==> src/rtl/morse_shifter_if.sv <==
// Bundle of the letter request and Morse output signals between a controller and morse_shifter.
// Handshake: start is a one-cycle request honoured only while busy=0; done pulses once when the letter ends.
interface morse_shifter_if;
  logic       tick;
  logic       start;
  logic [2:0] letter;
  logic       led;
  logic       busy;
  logic       done;
  logic       fsm_state;

  modport master (
    output tick, start, letter,
    input  led, busy, done, fsm_state
  );

  modport slave (
    input  tick, start, letter,
    output led, busy, done, fsm_state
  );
endinterface

==> src/rtl/morse_shifter.sv <==
// Plays one Morse letter (S..Z) on led, one bit per tick, followed by an off/terminator tick and a done pulse.
// fsm_state exposes the FSM (0 = IDLE, 1 = SHIFT) for checkers.
module morse_shifter #(
  parameter int PATTERN_W = 14
) (
  input logic            CLOCK_50,
  input logic            reset_n,
  morse_shifter_if.slave bus
);

  localparam int CW = $clog2(PATTERN_W + 1);

  typedef enum logic {IDLE = 1'b0, SHIFT = 1'b1} state_t;

  state_t                 state, state_n;
  logic [PATTERN_W-1:0]   shreg, shreg_n;
  logic [CW-1:0]          remaining, remaining_n;
  logic                   led_q, led_n;
  logic                   done_q, done_n;

  // Table patterns are 14 bits left-justified; widen by padding zeros on the right.
  function automatic logic [PATTERN_W-1:0] pattern_of(input logic [2:0] l);
    logic [13:0]          raw;
    logic [PATTERN_W-1:0] wide;
    case (l)
      3'b000:  raw = 14'b10101000000000;
      3'b001:  raw = 14'b11100000000000;
      3'b010:  raw = 14'b10101110000000;
      3'b011:  raw = 14'b10101011100000;
      3'b100:  raw = 14'b10111011100000;
      3'b101:  raw = 14'b11101010111000;
      3'b110:  raw = 14'b11101011101110;
      default: raw = 14'b11101110101000;
    endcase
    wide = '0;
    wide[PATTERN_W-1 -: 14] = raw;
    return wide;
  endfunction

  function automatic logic [CW-1:0] length_of(input logic [2:0] l);
    case (l)
      3'b000:  return CW'(6);
      3'b001:  return CW'(4);
      3'b010:  return CW'(8);
      3'b011:  return CW'(10);
      3'b100:  return CW'(10);
      3'b101:  return CW'(12);
      3'b110:  return CW'(14);
      default: return CW'(12);
    endcase
  endfunction

  always_ff @(posedge CLOCK_50 or negedge reset_n) begin
    if (!reset_n) begin
      state     <= IDLE;
      shreg     <= '0;
      remaining <= '0;
      led_q     <= 1'b0;
      done_q    <= 1'b0;
    end else begin
      state     <= state_n;
      shreg     <= shreg_n;
      remaining <= remaining_n;
      led_q     <= led_n;
      done_q    <= done_n;
    end
  end

  always_comb begin
    state_n     = state;
    shreg_n     = shreg;
    remaining_n = remaining;
    led_n       = led_q;
    done_n      = 1'b0;
    case (state)
      IDLE: begin
        // A tick arriving with start only loads; no bit is consumed here.
        led_n = 1'b0;
        if (bus.start) begin
          shreg_n     = pattern_of(bus.letter);
          remaining_n = length_of(bus.letter);
          state_n     = SHIFT;
        end
      end
      SHIFT: begin
        if (bus.tick) begin
          if (remaining != '0) begin
            led_n       = shreg[PATTERN_W-1];
            shreg_n     = {shreg[PATTERN_W-2:0], 1'b0};
            remaining_n = remaining - CW'(1);
          end else begin
            led_n   = 1'b0;
            done_n  = 1'b1;
            state_n = IDLE;
          end
        end
      end
      default: state_n = IDLE;
    endcase
  end

  assign bus.led       = led_q;
  assign bus.done      = done_q;
  assign bus.busy      = (state == SHIFT);
  assign bus.fsm_state = (state == SHIFT);

endmodule

==> src/flat_wrapper.sv <==
// flat-port wrapper written by rule: the top's interface ports become plain ports
module morse_shifter_flat 
#(
  parameter int PATTERN_W = 14
)
  (CLOCK_50, reset_n, bus_tick, bus_start, bus_letter, bus_led, bus_busy, bus_done, bus_fsm_state);
  morse_shifter_if bus_i ();
  input logic CLOCK_50;
  input logic reset_n;
  input wire logic [$bits(bus_i.tick)-1:0] bus_tick;
  input wire logic [$bits(bus_i.start)-1:0] bus_start;
  input wire logic [$bits(bus_i.letter)-1:0] bus_letter;
  output wire logic [$bits(bus_i.led)-1:0] bus_led;
  output wire logic [$bits(bus_i.busy)-1:0] bus_busy;
  output wire logic [$bits(bus_i.done)-1:0] bus_done;
  output wire logic [$bits(bus_i.fsm_state)-1:0] bus_fsm_state;
  assign bus_i.tick = bus_tick;
  assign bus_i.start = bus_start;
  assign bus_i.letter = bus_letter;
  assign bus_led = bus_i.led;
  assign bus_busy = bus_i.busy;
  assign bus_done = bus_i.done;
  assign bus_fsm_state = bus_i.fsm_state;
  morse_shifter #(.PATTERN_W(PATTERN_W)) u_core (.CLOCK_50(CLOCK_50), .reset_n(reset_n), .bus(bus_i));
endmodule
==> config.mk <==
export PLATFORM = asap7
export DESIGN_NAME = morse_shifter_flat
export DESIGN_NICKNAME = d
export VERILOG_FILES = /design/src/rtl/morse_shifter_if.sv /design/src/rtl/morse_shifter.sv /design/src/flat_wrapper.sv
export SDC_FILE = /design/constraint.sdc
export NUM_CORES = 1
export LEC_CHECK = 0
export ABC_AREA = 1
export BUFFER_PORTS_ARGS = -buffer_cell BUFx2_ASAP7_75t_R
export CORE_MARGIN = 2.5
export CORE_UTILIZATION = 44
export CORNER = TC
export CTS_CLUSTER_SIZE = 40
export DETAILED_ROUTE_END_ITERATION = 8
export HOLD_SLACK_MARGIN = 6.0
export PLACE_DENSITY = 0.66
export SLEW_MARGIN = 20
export SYNTH_ARGS = -nofsm -noshare
export SYNTH_HDL_FRONTEND = slang
export SYNTH_SLANG_ARGS = --single-unit
==> constraint.sdc <==
# times in ps, capacitances in fF
create_clock -name CLOCK_50 -period 309 [get_ports CLOCK_50]
set_input_delay 30.9 -clock CLOCK_50 [delete_from_list [all_inputs] [get_ports CLOCK_50]]
set_output_delay 30.9 -clock CLOCK_50 [all_outputs]
set_load 0.5 [all_outputs]
# Word level (Yosys, flattened, before mapping)
# Index checks and enable logic that the tools add are counted.
dict set report classes {
  n_eq_ne 9
  addsub 1
  reduce_logical 4
  bitwise_logic 1
  n_mux 20
}
# cell count
set op_table {}
lappend op_table {{one-hot mux 13 bit (7 select lines)} 1}
lappend op_table {{two-way mux 14 bit} 3}
lappend op_table {{one-hot mux 14 bit (2 select lines)} 1}
lappend op_table {{one-hot mux 4 bit (5 select lines)} 1}
lappend op_table {{two-way mux 4 bit} 3}
lappend op_table {{== test 3 bit (second input constant)} 3}
lappend op_table {{two-way mux 1 bit} 8}
lappend op_table {{one-hot mux 4 bit (2 select lines)} 1}
lappend op_table {{== test 3 x 2 -> 1 bit (second input constant)} 2}
lappend op_table {{!= test 2 bit (second input constant)} 3}
lappend op_table {{one-hot mux 1 bit (2 select lines)} 2}
lappend op_table {{nonzero test 4 bit} 1}
lappend op_table {{subtractor 4 x 1 -> 4 bit (second input constant)} 1}
lappend op_table {{== test 3 x 1 -> 1 bit (second input constant)} 1}
lappend op_table {{logical NOT 3 bit} 1}
lappend op_table {{AND reduction 3 bit} 1}
lappend op_table {{OR reduction 2 bit} 1}
lappend op_table {{NOT 1 bit} 1}
dict set report word_totals {
  word_cells 40
  out_inout_bits 4
  input_bits 7
  reg_bits 21
}

# Logic depth before layout (Yosys ltp)
# Gate-level depths: netlist (run 1).
dict set report depth {
  word_depth 5
  depth_mapped 8
  mapped_depth_nobuf 6
}

# Worst setup path after synthesis (run 1)
# Ideal clock, no wire load.
dict set report synth_path {
  path_type {register to register}
  from {reg u_core.remaining[0]}
  to {reg u_core.remaining[1]}
  slack_ps 69.8
  t_required_ps 284.3
  setup_time_ps 24.7
  period_less_slack_ps 239.2
  stages_incl_launch_ff 6
  t_arrival_ps 214.5
  n_path_buf 0
  path_cell_list {DFFASRHQNx1 NAND2x1 NOR2x1 AOI21x1 OAI21x1 NAND2x1}
}
dict set report synth_between {
  elab_chain_len 4
  elab_cells_between_ends 7
  classes_between {1 x add/sub; 1 x eq/ne; 3 x mux; 2 x reduce/logical}
}
# item line
set synth_rtl {}
lappend synth_rtl {{start, declared} morse_shifter.sv:17} ;# logic [CW-1:0] remaining, remaining_n;
lappend synth_rtl {{start signal, assigned} morse_shifter.sv:63} ;# remaining <= remaining_n;
lappend synth_rtl {{subtractor 4 x 1 -> 4 bit} morse_shifter.sv:90} ;# remaining_n = remaining - CW'(1);
lappend synth_rtl {{two-way mux 4 bit} morse_shifter.sv:87} ;# if (remaining != '0) begin
lappend synth_rtl {{two-way mux 4 bit} morse_shifter.sv:86} ;# if (bus.tick) begin
lappend synth_rtl {{one-hot mux 4 bit (2 select lines)} morse_shifter.sv:75} ;# case (state)
# Parallel ways exist; a longest one is shown, timed or not. The select of a mux whose other input is x is not followed.
# A chain may end at the register's enable or synchronous reset.

# Worst setup path after layout (run 1)
dict set report layout_path {
  from {reg u_core.state, in the netlist u_core.bus.busy}
  to {out bus_busy}
}
# item line
set layout_lines {}
lappend layout_lines {{start, declared} morse_shifter.sv:15} ;# state_t state, state_n;
lappend layout_lines {{start signal, assigned} morse_shifter.sv:61} ;# state <= state_n;
lappend layout_lines {{end, declared} flat_wrapper.sv:14} ;# output wire logic [$bits(bus_i.busy)-1:0] bus_busy;
# No word-level cell between the ends.

==> summary.md, run 1 <==
| Metric | Value |
|---|---|
| Post-route setup slack | 48.0 ps |
| Worst Setup End Kind | primary output |
| DR vias/cell | 5.30 |
| Post-Synthesis Cells | roughly 140 |
| Worst-Margin Slew | 96.1 ps |
| Post-CTS sizing | 0 |
| WL M2 | 134 um |
| Total global-route track usage | just under 3% |
| Status | completed |
| Crit path buf inv count | 3 |
| Post-detail-place hpwl | 246 um |
| Drt wl/cell | 1.41 um |
| Levels on crit path | 3 |
| Crit path capture | bus_busy |
| Crit path largest cell delay | 91 ps |
| Starting DRC count in detailed routing | 31 |
| Fmax | 3830 MHz |
| RR Startpoint | u_core.remaining[0]$_DFFE_PN0P_ |
| Pre-antenna DRT Iters | 2 |
| Slowest CP cell | DFFASRHQNx1 |
| ANT nets after route | 0 |
| Final setup violating endpoints | 0 |
| Max_slew headroom | 70.0% |
| # nets final | 182 |
| Worst-path maximum fanout | 11 |
| Clock Sink Count | 20 |
| Layout cell share with drive strength beyond 1 | roughly a quarter |
| Core footprint | 40.6 um2 |
| CP Launch Type | flop |
| Tmin final | 261 ps |
| Clock latency on the worst-skew pair | 47 ps |
| Routed wl M3 | 148 um |
| CP required | between 200 and 300 ps |
| Pre-CTS setup slack | 55.0 ps |
| Total CTS buffers | 3 |
| Maximum vdd drop | about 0.0048 V |
| Worst path arrival time | 230 ps |
| Number of post-CTS setup repair buffers | 0 |
| Area of the multi-input gates | 9.72 um2 |
| Top layer in use | M5 |
| FF+latch count, synth | 20 |
| IO Port Bufs | 10 |
| Root buffer cell | BUFx2 |
| Final Skew | between 4 and 5 ps |
| Die Y | ~12 um |
| Reg clk slew, reported paths | 36 ps |
| Critical path type | reg2out |
| Clk buf depth | 2 |
| Vias | 1166 |
| M4 WL | about 21 um |
| Setup TNS | 0 ps |
| Leak | ~14 nW |
| Layout Cells excl Fill | 220 |
| H-tree depth | 1 |
| Post-Syn Area per Cell | ~0.14 um2 |
| Most frequent cells in the layout | INVx1 (22), OAI21x1 (22), DFFASRHQNx1 (20), TIEHIx1 (20), NAND2x1 (19) |
| Mapped cell area | 19.2 um2 |
| Sequential fraction of the synthesis area | between 30% and 40% |
| Row Count | 23 |
| CTS tree | done |
| DRT Wirelength | approximately 310 um |
| Die X | 11.6 um |
| Cell chain of the critical path | INVx5 -> BUFx3 -> BUFx2 |
| Fill cells | between 200 and 250 |
| Total design power | 431 uW |
| First-pass GRT wire length | 530 um |
| Hold buffers post-CTS | 5 |
| Slew Viols, Final | 0 |
| Placed insts | ~210 |
| Vias in the first global route | ~1100 |
| N_diodes | 0 |
| Yosys top cell by area | DFFASRHQNx1 |
| Drt drc | 0 |
| Largest net degree at the start of global routing | 20 |
| R2R Setup Slk | 57 ps |
| RSZ-0062 raised after global routing | false |
| Worst R2R Path Depth | 5 |
| FF/Latch Area | approximately 7.6 um2 |
| Cell Pwr Density | 19200 mW/mm2 |
| HP Class | in2async |
| Max-cap violations | 0 |
| Final period util | 84.5% |
| Starting Density | 47.4% |
| I/O pin total | 11 |
| Top cell type's share of synthesized area | between 30% and 40% |
| Area delta synth->final | 16.5% |
| Final hold violation count | 0 |
| Worst reg2reg endpoint | u_core.remaining[1]$_DFFE_PN0P_ |
| Ys Warns | 1 |
| Netlist cell types | 23 |
| Total die area | 135 um2 |
| Gp weighted congestion | 0.505 |
| Gr ovfl total | 0 |
| Crit path from | u_core.bus.busy$_DFF_PN0_ |
| Top cells by area, synth | DFFASRHQNx1 (39%), OAI21x1 (13%), NAND2x1 (8.6%), NAND2x2 (7.6%), NOR2x1 (7.3%) |
| Critical path's top delay family | flip-flops |
-- cells by family after synthesis --
group	Yosys count	synth area share, %
flip-flops	20	39.4
XOR/XNOR	1	0.833
AND/OR/NAND/NOR	50	26.4
buffers and inverters	30	9.85
AO/OA/AOI/OAI	37	23.3
other	1	0.227
-- power by group --
group | total (mW) | switching, mW | internal (mW)
combinational | 0.252 | 0.157 | 0.0948
sequential | 0.135 | 0.0247 | 0.110
clock | 0.0449 | 0.0240 | 0.0209
total | 0.431 | 0.206 | 0.225
-- metal layers --
| layer | vias up | track usage [%] |
|---|---|---|
| M1 | 482 | - |
| M7 | - | 0 |
| M5 | 0 | 0.780 |
| M3 | 32 | 5.57 |
| M4 | 6 | 1.21 |
| M6 | 0 | 0 |
| M2 | 646 | 6.71 |
-- registers in the layout, indices dropped and copies added (netlist names) --
signal            flops
u_core.bus.busy       1
u_core.bus.led        1
u_core.bus.done       1
u_core.shreg         13
u_core.remaining      4
-- worst reg2reg max path, stage by stage (launching register included) --
cell and delay, ps:
DFFASRHQNx1 85, NAND2x1 35, NOR2x1 25, AOI21x1 52
OAI21x1 25, NAND2x1 17
-- synthesized netlist by cell type --
cell type	instances
AO21x1	2
NOR2x2	1
INVx5	1
INVx1	22
AND2x2	3
OAI21x1	22
DFFASRHQNx1	20
OA21x2	2
BUFx3	1
OA22x2	2
NAND2x2	10
BUFx2	3
AOI22x1	6
AOI21x1	2
BUFx12f	1
NAND3x1	1
TIEHIx1	1
NAND2x1	19
AO22x1	1
NOR2x1	16
BUFx6f	1
BUFx4f	1
XOR2x2	1
-- stage by stage --
step / cell area (um2) / hold WS [ps] / util (%)
after floorplan: 20.1 / 9.74 / -
after global placement: 21.7 / 47.3 / 53.4
after CTS: 22.4 / 12.5 / 55.3
after global routing: 22.4 / 11.3 / 55.3
final: 22.4 / 14.3 / 55.3
after detailed placement: 21.7 / 47.6 / 53.4
-- how the worst min path moves through the flow --
stage | from | end | slack, ps | depth (start not counted)
2_1_floorplan | reset_n | u_core.bus.busy$_DFF_PN0_ | 10 | 0
3_3_place_gp | reset_n | u_core.remaining[3]$_DFFE_PN0P_ | 47 | 1
3_5_place_dp | reset_n | u_core.remaining[3]$_DFFE_PN0P_ | 48 | 1
4_1_cts | reset_n | u_core.remaining[1]$_DFFE_PN0P_ | 12 | 4
5_1_grt | reset_n | u_core.remaining[1]$_DFFE_PN0P_ | 11 | 4
6_report | reset_n | u_core.remaining[1]$_DFFE_PN0P_ | 14 | 4
-- final cells by class --
type                       instances  share of cell area (%)
multi-input combinational         88                    43.4
sequential                        20                    33.8
timing repair buffer              19                    6.44
tap                               46                    5.98
inverter                          23                    4.75
tie                               20                    3.90
clock buffer                       4                    1.76
(Power assumes the default switching activity.)
==> inputs of run 2 (changes only) <==
PLACE_DENSITY = 0.69   (was 0.66)
clock period = 240 ps   (was 309 ps; I/O delays follow)
==> summary.md, run 2 (synthesized netlist as in run 1, its figures left out) <==
| Metric | Value |
|---|---|
| Util after Layout | 57.9% (+2.6 points) |
| FF/Latch Area | 7.58 um2 (unchanged) |
| Slew Viols, Final | 0 (unchanged) |
| Cell chain of the critical path | BUFx3 -> NOR2x2 -> NOR2x1 -> OAI21x1 -> BUFx10 -> NAND2x2 -> OAI21x1 |
| DRT Wirelength | 336 um (+8.0%) |
| Area of the multi-input gates | 9.84 um2 (+1.2%) |
| Starting DRC count in detailed routing | 25 (-19%) |
| Drt wl/cell | 1.48 um (+4.7%) |
| Core footprint | 40.6 um2 (unchanged) |
| Max-cap violations | 0 (unchanged) |
| Most used cell, CP | OAI21x1 |
| Row Count | 23 (unchanged) |
| Worst hold slack | 8.66 ps (-5.61 ps) |
| Clock latency on the worst-skew pair | 47 ps (about the same) |
| CP Launch Type | flop |
| Routed wl M3 | 184 um (+24%) |
| Worst R2R Path Depth | 7 (+2) |
| Placed inst area | 22.0 um2 (+1.7%) |
| Final hold violation count | 0 (unchanged) |
| CTS tree | done |
| HP Class | in2reg |
| Starting Density | 47.4% (unchanged) |
| Gr ovfl total | 0 (unchanged) |
| Clk buf depth | 2 (unchanged) |
| Setup TNS | -7.57 ps (-7.57 ps) |
| Largest regs | u_core.shreg x13, u_core.remaining x4 |
| H-tree depth | 1 (unchanged) |
| M4 WL | 24 um (+14%) |
| Max_slew headroom | 71.8% (+1.8 points) |
| RR Startpoint | u_core.bus.busy$_DFF_PN0_ |
| Root buffer cell | BUFx2 |
| Min-delay src | bus_letter[0] |
| Vias in the first global route | 1191 (+6.3%) |
| Most frequent cells in the layout | INVx1 (22), OAI21x1 (22), DFFASRHQNx1 (20), TIEHIx1 (20), NAND2x1 (18) |
| ANT nets after route | 0 (unchanged) |
| Reg clk slew, reported paths | 36 ps (about the same) |
| Gp weighted congestion | 0.496 (-1.7%) |
| Fmax | approximately 4100 MHz |
| Die X | 11.6 um (unchanged) |
| Critical path's top delay family | flip-flops |
| Worst Setup End Kind | flop |
| Vias | 1250 (+7.2%) |
| Pre-CTS setup slack | -3.91 ps (-59.0 ps) |
| R2R Setup Slk | -3 ps (-60 ps) |
| Violated checks | negative setup slack |
| Crit path buf inv count | 2 (-1) |
| Worst-path maximum fanout | 7 (-4) |
| Worst-Margin Slew | 90.3 ps (-5.86 ps) |
| Crit path largest cell delay | 86 ps (-5 ps) |
| Drt drc | 0 (unchanged) |
| Status | complete, but fails checks |
| Worst Hold Path Cells | 4 |
| Final setup violating endpoints | 4 (+4) |
| Leak | 16.2 nW (+13%) |
| IO Port Bufs | 10 (unchanged) |
| Total die area | 135 um2 (unchanged) |
| Biggest register | u_core.shreg |
| Final Cell Area | 23.5 um2 (+4.7%) |
| CP required | 270 ps (-8 ps) |
| # nets final | 189 (+3.8%) |
| RSZ-0062 raised after global routing | true |
| Layout Cells excl Fill | 227 (+3.2%) |
| Largest register FFs | 13 (unchanged) |
| Pre-antenna DRT Iters | 2 (unchanged) |
| Critical path type | reg2reg |
| Area delta synth->final | 22.0% |
| Slowest CP cell | DFFASRHQNx1 |
| DR vias/cell | 5.51 (+3.9%) |
| Die Y | 11.6 um (unchanged) |
| Total CTS buffers | 3 (unchanged) |
| N_diodes | 0 (unchanged) |
| Fill cells | 231 (+2.2%) |
| Final period util | 101% |
| WL M2 | 124 um (-7.5%) |
| Total design power | 601 uW (+39%) |
| Final Skew | 4.24 ps (+0.0211 ps) |
| Post-detail-place hpwl | 262 um (+6.7%) |
| Placed insts | 214 (+1.4%) |
| Tmin final | roughly 240 ps |
| Hold endpoint | u_core.shreg[8]$_DFFE_PN0P_ |
| I/O pin total | 11 (unchanged) |
| Maximum vdd drop | 0.00649 V (+35%) |
| Clock Sink Count | 20 (unchanged) |
| Layout cell share with drive strength beyond 1 | 28.7% (+4.0 points) |
| Worst reg2reg endpoint | u_core.shreg[8]$_DFFE_PN0P_ |
| Total global-route track usage | 3.16% (+0.22 points) |
| Post-route setup slack | -3.16 ps (-51.1 ps) |
| Largest net degree at the start of global routing | 21 (+5.0%) |
| Worst path arrival time | 273 ps (+43 ps) |
| First-pass GRT wire length | 562 um (+6.0%) |
| Cell Pwr Density | 25600 mW/mm2 (+33%) |
==> run 2: changes by cell type in the layout (fill, tap and decap cells not counted) <==
| cell | change |
|---|---|
| BUFx10 | +1 |
| BUFx2 | -1 |
| BUFx3 | +1 |
| BUFx4f | +2 |
| BUFx6f | +4 |
| BUFx8 | -1 |
| INVx3 | +1 |
| NAND2x1 | -1 |
| NAND2x2 | +1 |
| NOR2x1 | -1 |
| NOR2x2 | +1 |
==> run 2: layout make-up <==
cell class / count / share of cell area [%]
inverter: 23 / 4.53
sequential: 20 / 32.3
clock inverter: 1 / 0.311
clock buffer: 3 / 0.932
tap: 46 / 5.71
timing repair buffer: 26 / 10.6
multi-input combinational: 88 / 41.9
tie: 20 / 3.73
==> run 2: power breakdown <==
| part | switching (mW) | internal [mW] | total [mW] | leakage, nW |
|---|---|---|---|---|
| sequential | 0.0293 | 0.141 | 0.171 | 3.23 |
| clock | 0.0314 | 0.0147 | 0.0461 | 0.281 |
| combinational | 0.221 | 0.163 | 0.384 | 12.6 |
==> run 2: how the worst max path moves through the flow <==
stage | from | end | slack (ps) | cells after the start
floorplan | u_core.remaining[0]$_DFFE_PN0P_ | u_core.remaining[1]$_DFFE_PN0P_ | 0.8 | 5
global placement | u_core.bus.busy$_DFF_PN0_ | u_core.shreg[1]$_DFFE_PN0P_ | 2 | 6
detailed placement | u_core.bus.busy$_DFF_PN0_ | u_core.shreg[5]$_DFFE_PN0P_ | -4 | 6
CTS | u_core.bus.busy$_DFF_PN0_ | u_core.shreg[8]$_DFFE_PN0P_ | 2 | 7
global route | u_core.bus.busy$_DFF_PN0_ | u_core.shreg[8]$_DFFE_PN0P_ | -8 | 7
finish | u_core.bus.busy$_DFF_PN0_ | u_core.shreg[8]$_DFFE_PN0P_ | -3 | 7
==> run 2: what timing repair did <==
| item | 4_1_cts | 5_1_grt |
|---|---|---|
| setup buffers | 2 | 3 |
| gates resized for setup | 6 | 5 |
| hold buffers | 4 | 0 |
| pin swaps | 2 | 9 |
| hold endpoints to repair | 22 | 0 |
| cloned | 1 | 0 |
| setup endpoints to repair | 9 | 15 |
==> run 2: layer usage <==
| layer | vias to the layer above | global-route usage [%] | share of wire (%) |
|---|---|---|---|
| M2 | 707 | 6.46 | 37 |
| M7 | - | 0 | 0 |
| M4 | 6 | 1.44 | 7.1 |
| M3 | 41 | 6.66 | 55 |
| M1 | 496 | - | - |
| M6 | 0 | 0 | 0 |
| M5 | 0 | 0.690 | 1.2 |
==> run 2: tightest hold or removal path, stage by stage <==
cell and delay, ps:
BUFx2 21, NAND2x1 11, AOI22x1 11, OAI21x1 10
==> inputs of run 3 (changes only) <==
CAP_MARGIN = 0   (was unset)
CORE_UTILIZATION = 30   (was 44)
PLACE_DENSITY = unset   (was 0.69)
PLACE_DENSITY_LB_ADDON = 0.15   (was unset)
==> summary.md, run 3 (synthesized netlist as in run 1, its figures left out) <==
| Metric | Value |
|---|---|
| DRT Wirelength | 350 um (+4.2%) |
| Max_slew headroom | 71.5% (-0.29 points) |
| Status | completed |
| R2R Setup Slk | 5 ps (+8 ps) |
| Vias | 1222 (-2.2%) |
| Layout cell share with drive strength beyond 1 | 29.5% (+0.78 points) |
| Worst reg2reg endpoint | u_core.shreg[8]$_DFFE_PN0P_ |
| N_diodes | 0 (unchanged) |
| Gp weighted congestion | 0.533 (+7.3%) |
| DR vias/cell | 5.11 (-7.1%) |
| Most frequent cells in the layout | INVx1 (22), OAI21x1 (22), DFFASRHQNx1 (20), TIEHIx1 (20), NAND2x1 (19) |
| Gr ovfl total | 0 (unchanged) |
| Post-route setup slack | 5.10 ps (+8.26 ps) |
| Max-cap violations | 0 (unchanged) |
| Core footprint | 60.0 um2 (+48%) |
| Fill cells | 307 (+33%) |
| Die X | 13.0 um (+12%) |
| Tmin final | 235 ps (-8.26 ps) |
| Leak | 16.5 nW (+1.9%) |
| RR Startpoint | u_core.bus.busy$_DFF_PN0_ |
| Pre-CTS setup slack | -4.80 ps (-0.896 ps) |
| Worst path arrival time | 269 ps (-4 ps) |
| Pre-antenna DRT Iters | 2 (unchanged) |
| Clock Sink Count | 20 (unchanged) |
| Worst hold slack | 11.2 ps (+2.51 ps) |
| Post-detail-place hpwl | 276 um (+5.3%) |
| Worst-Margin Slew | 91.2 ps (+0.928 ps) |
| Total design power | 605 uW (+0.71%) |
| Clock latency on the worst-skew pair | 48 ps (about the same) |
| RSZ-0062 raised after global routing | true |
| Worst Setup End Kind | flop |
| # nets final | 191 (+1.1%) |
| ANT nets after route | 0 (unchanged) |
| I/O pin total | 11 (unchanged) |
| Final period util | 97.9% (-3.4 points) |
| Final hold violation count | 0 (unchanged) |
| Worst R2R Path Depth | 6 (-1) |
| CTS tree | done |
| Area of the multi-input gates | 9.84 um2 (unchanged) |
| Critical path type | reg2reg |
| Starting Density | 32.1% (-15 points) |
| Total global-route track usage | 2.66% (-0.51 points) |
| Row Count | 28 (+22%) |
| Clk buf depth | 2 (unchanged) |
| First-pass GRT wire length | 571 um (+1.6%) |
| Worst-path maximum fanout | 8 (+1) |
| Drt wl/cell | 1.46 um (-1.1%) |
| Drt drc | 0 (unchanged) |
| Total CTS buffers | 3 (unchanged) |
| Cell Pwr Density | 25300 mW/mm2 (-1.1%) |
| Slew Viols, Final | 0 (unchanged) |
| H-tree depth | 1 (unchanged) |
| Maximum vdd drop | 0.00476 V (-27%) |
| Die Y | 13.0 um (+12%) |
| Final Cell Area | 23.9 um2 (+1.8%) |
| Largest regs | u_core.shreg x13, u_core.remaining x4 |
| Root buffer cell | BUFx2 |
| Largest net degree at the start of global routing | 21 (unchanged) |
| Largest register FFs | 13 (unchanged) |
| Reg clk slew, reported paths | 39 ps (+3 ps) |
| Final Skew | 4.09 ps (-0.151 ps) |
| CP required | 274 ps (+4 ps) |
| Vias in the first global route | 1173 (-1.5%) |
| Biggest register | u_core.shreg |
| Fmax | 4260 MHz (+3.5%) |
| CP Launch Type | flop |
| Util after Layout | 39.8% (-18 points) |
| IO Port Bufs | 10 (unchanged) |
| Placed inst area | 22.4 um2 (+1.7%) |
| FF/Latch Area | 7.58 um2 (unchanged) |
| Starting DRC count in detailed routing | 24 (-4.0%) |
| Area delta synth->final | 24.2% |
| Final setup violating endpoints | 0 (-4) |
| Total die area | 169 um2 (+25%) |
| HP Class | in2async |
-- run 3: worst max-delay path, stage by stage (launching register included) --
cell	delay [ps]
DFFASRHQNx1	82
BUFx3	34
BUFx6f	22
OAI21x1	20
BUFx5	38
NAND2x2	12
OAI21x1	9
-- run 3: per-layer routing --
layer	routed length, um	GRT usage (%)	vias up
M1	-	-	500
M2	148	6.01	679
M3	170	5.03	38
M4	27	1.29	5
M5	4	0.583	0
M6	0	0	0
M7	0	0	-
-- run 3: power by group --
| part | internal, mW | leakage, nW | total [mW] | switching [mW] |
|---|---|---|---|---|
| clock network | 0.0148 | 0.281 | 0.0490 | 0.0342 |
| registers | 0.141 | 3.23 | 0.169 | 0.0273 |
| logic | 0.165 | 12.9 | 0.388 | 0.222 |
-- run 3: how the worst max path moves through the flow --
stage | from | end | slack (ps) | depth (start not counted)
finish | u_core.bus.busy$_DFF_PN0_ | u_core.shreg[8]$_DFFE_PN0P_ | 5 | 6
global route | u_core.bus.busy$_DFF_PN0_ | u_core.remaining[3]$_DFFE_PN0P_ | -5 | 6
CTS | u_core.bus.busy$_DFF_PN0_ | u_core.shreg[10]$_DFFE_PN0P_ | 0.6 | 7
detailed placement | u_core.bus.busy$_DFF_PN0_ | u_core.shreg[5]$_DFFE_PN0P_ | -5 | 6
global placement | u_core.bus.busy$_DFF_PN0_ | u_core.shreg[5]$_DFFE_PN0P_ | -0.6 | 6
floorplan | u_core.remaining[0]$_DFFE_PN0P_ | u_core.remaining[1]$_DFFE_PN0P_ | 0.8 | 5
-- run 3: repair_timing --
action / CTS / global route
pin swaps: 1 / 1
hold endpoints to repair: 24 / 0
hold buffers: 5 / 0
setup endpoints to repair: 8 / 15
resized for setup: 4 / 5
setup buffers: 3 / 2
-- run 3: per-stage QoR --
step | instances | setup TNS [ps]
CTS | 237 | 0
global route | 239 | -17.4
global placement | 225 | -0.566
finish | 239 | 0
floorplan | 158 | 0
detailed placement | 225 | -18.2
-- run 3: final cells by class --
| cell class | instances | share of cell area (%) |
|---|---|---|
| clock buffer | 3 | 0.915 |
| clock inverter | 1 | 0.305 |
| inverter | 23 | 4.45 |
| multi-input combinational | 88 | 41.2 |
| sequential | 20 | 31.7 |
| tap | 56 | 6.83 |
| tie | 20 | 3.66 |
| timing repair buffer | 28 | 10.9 |
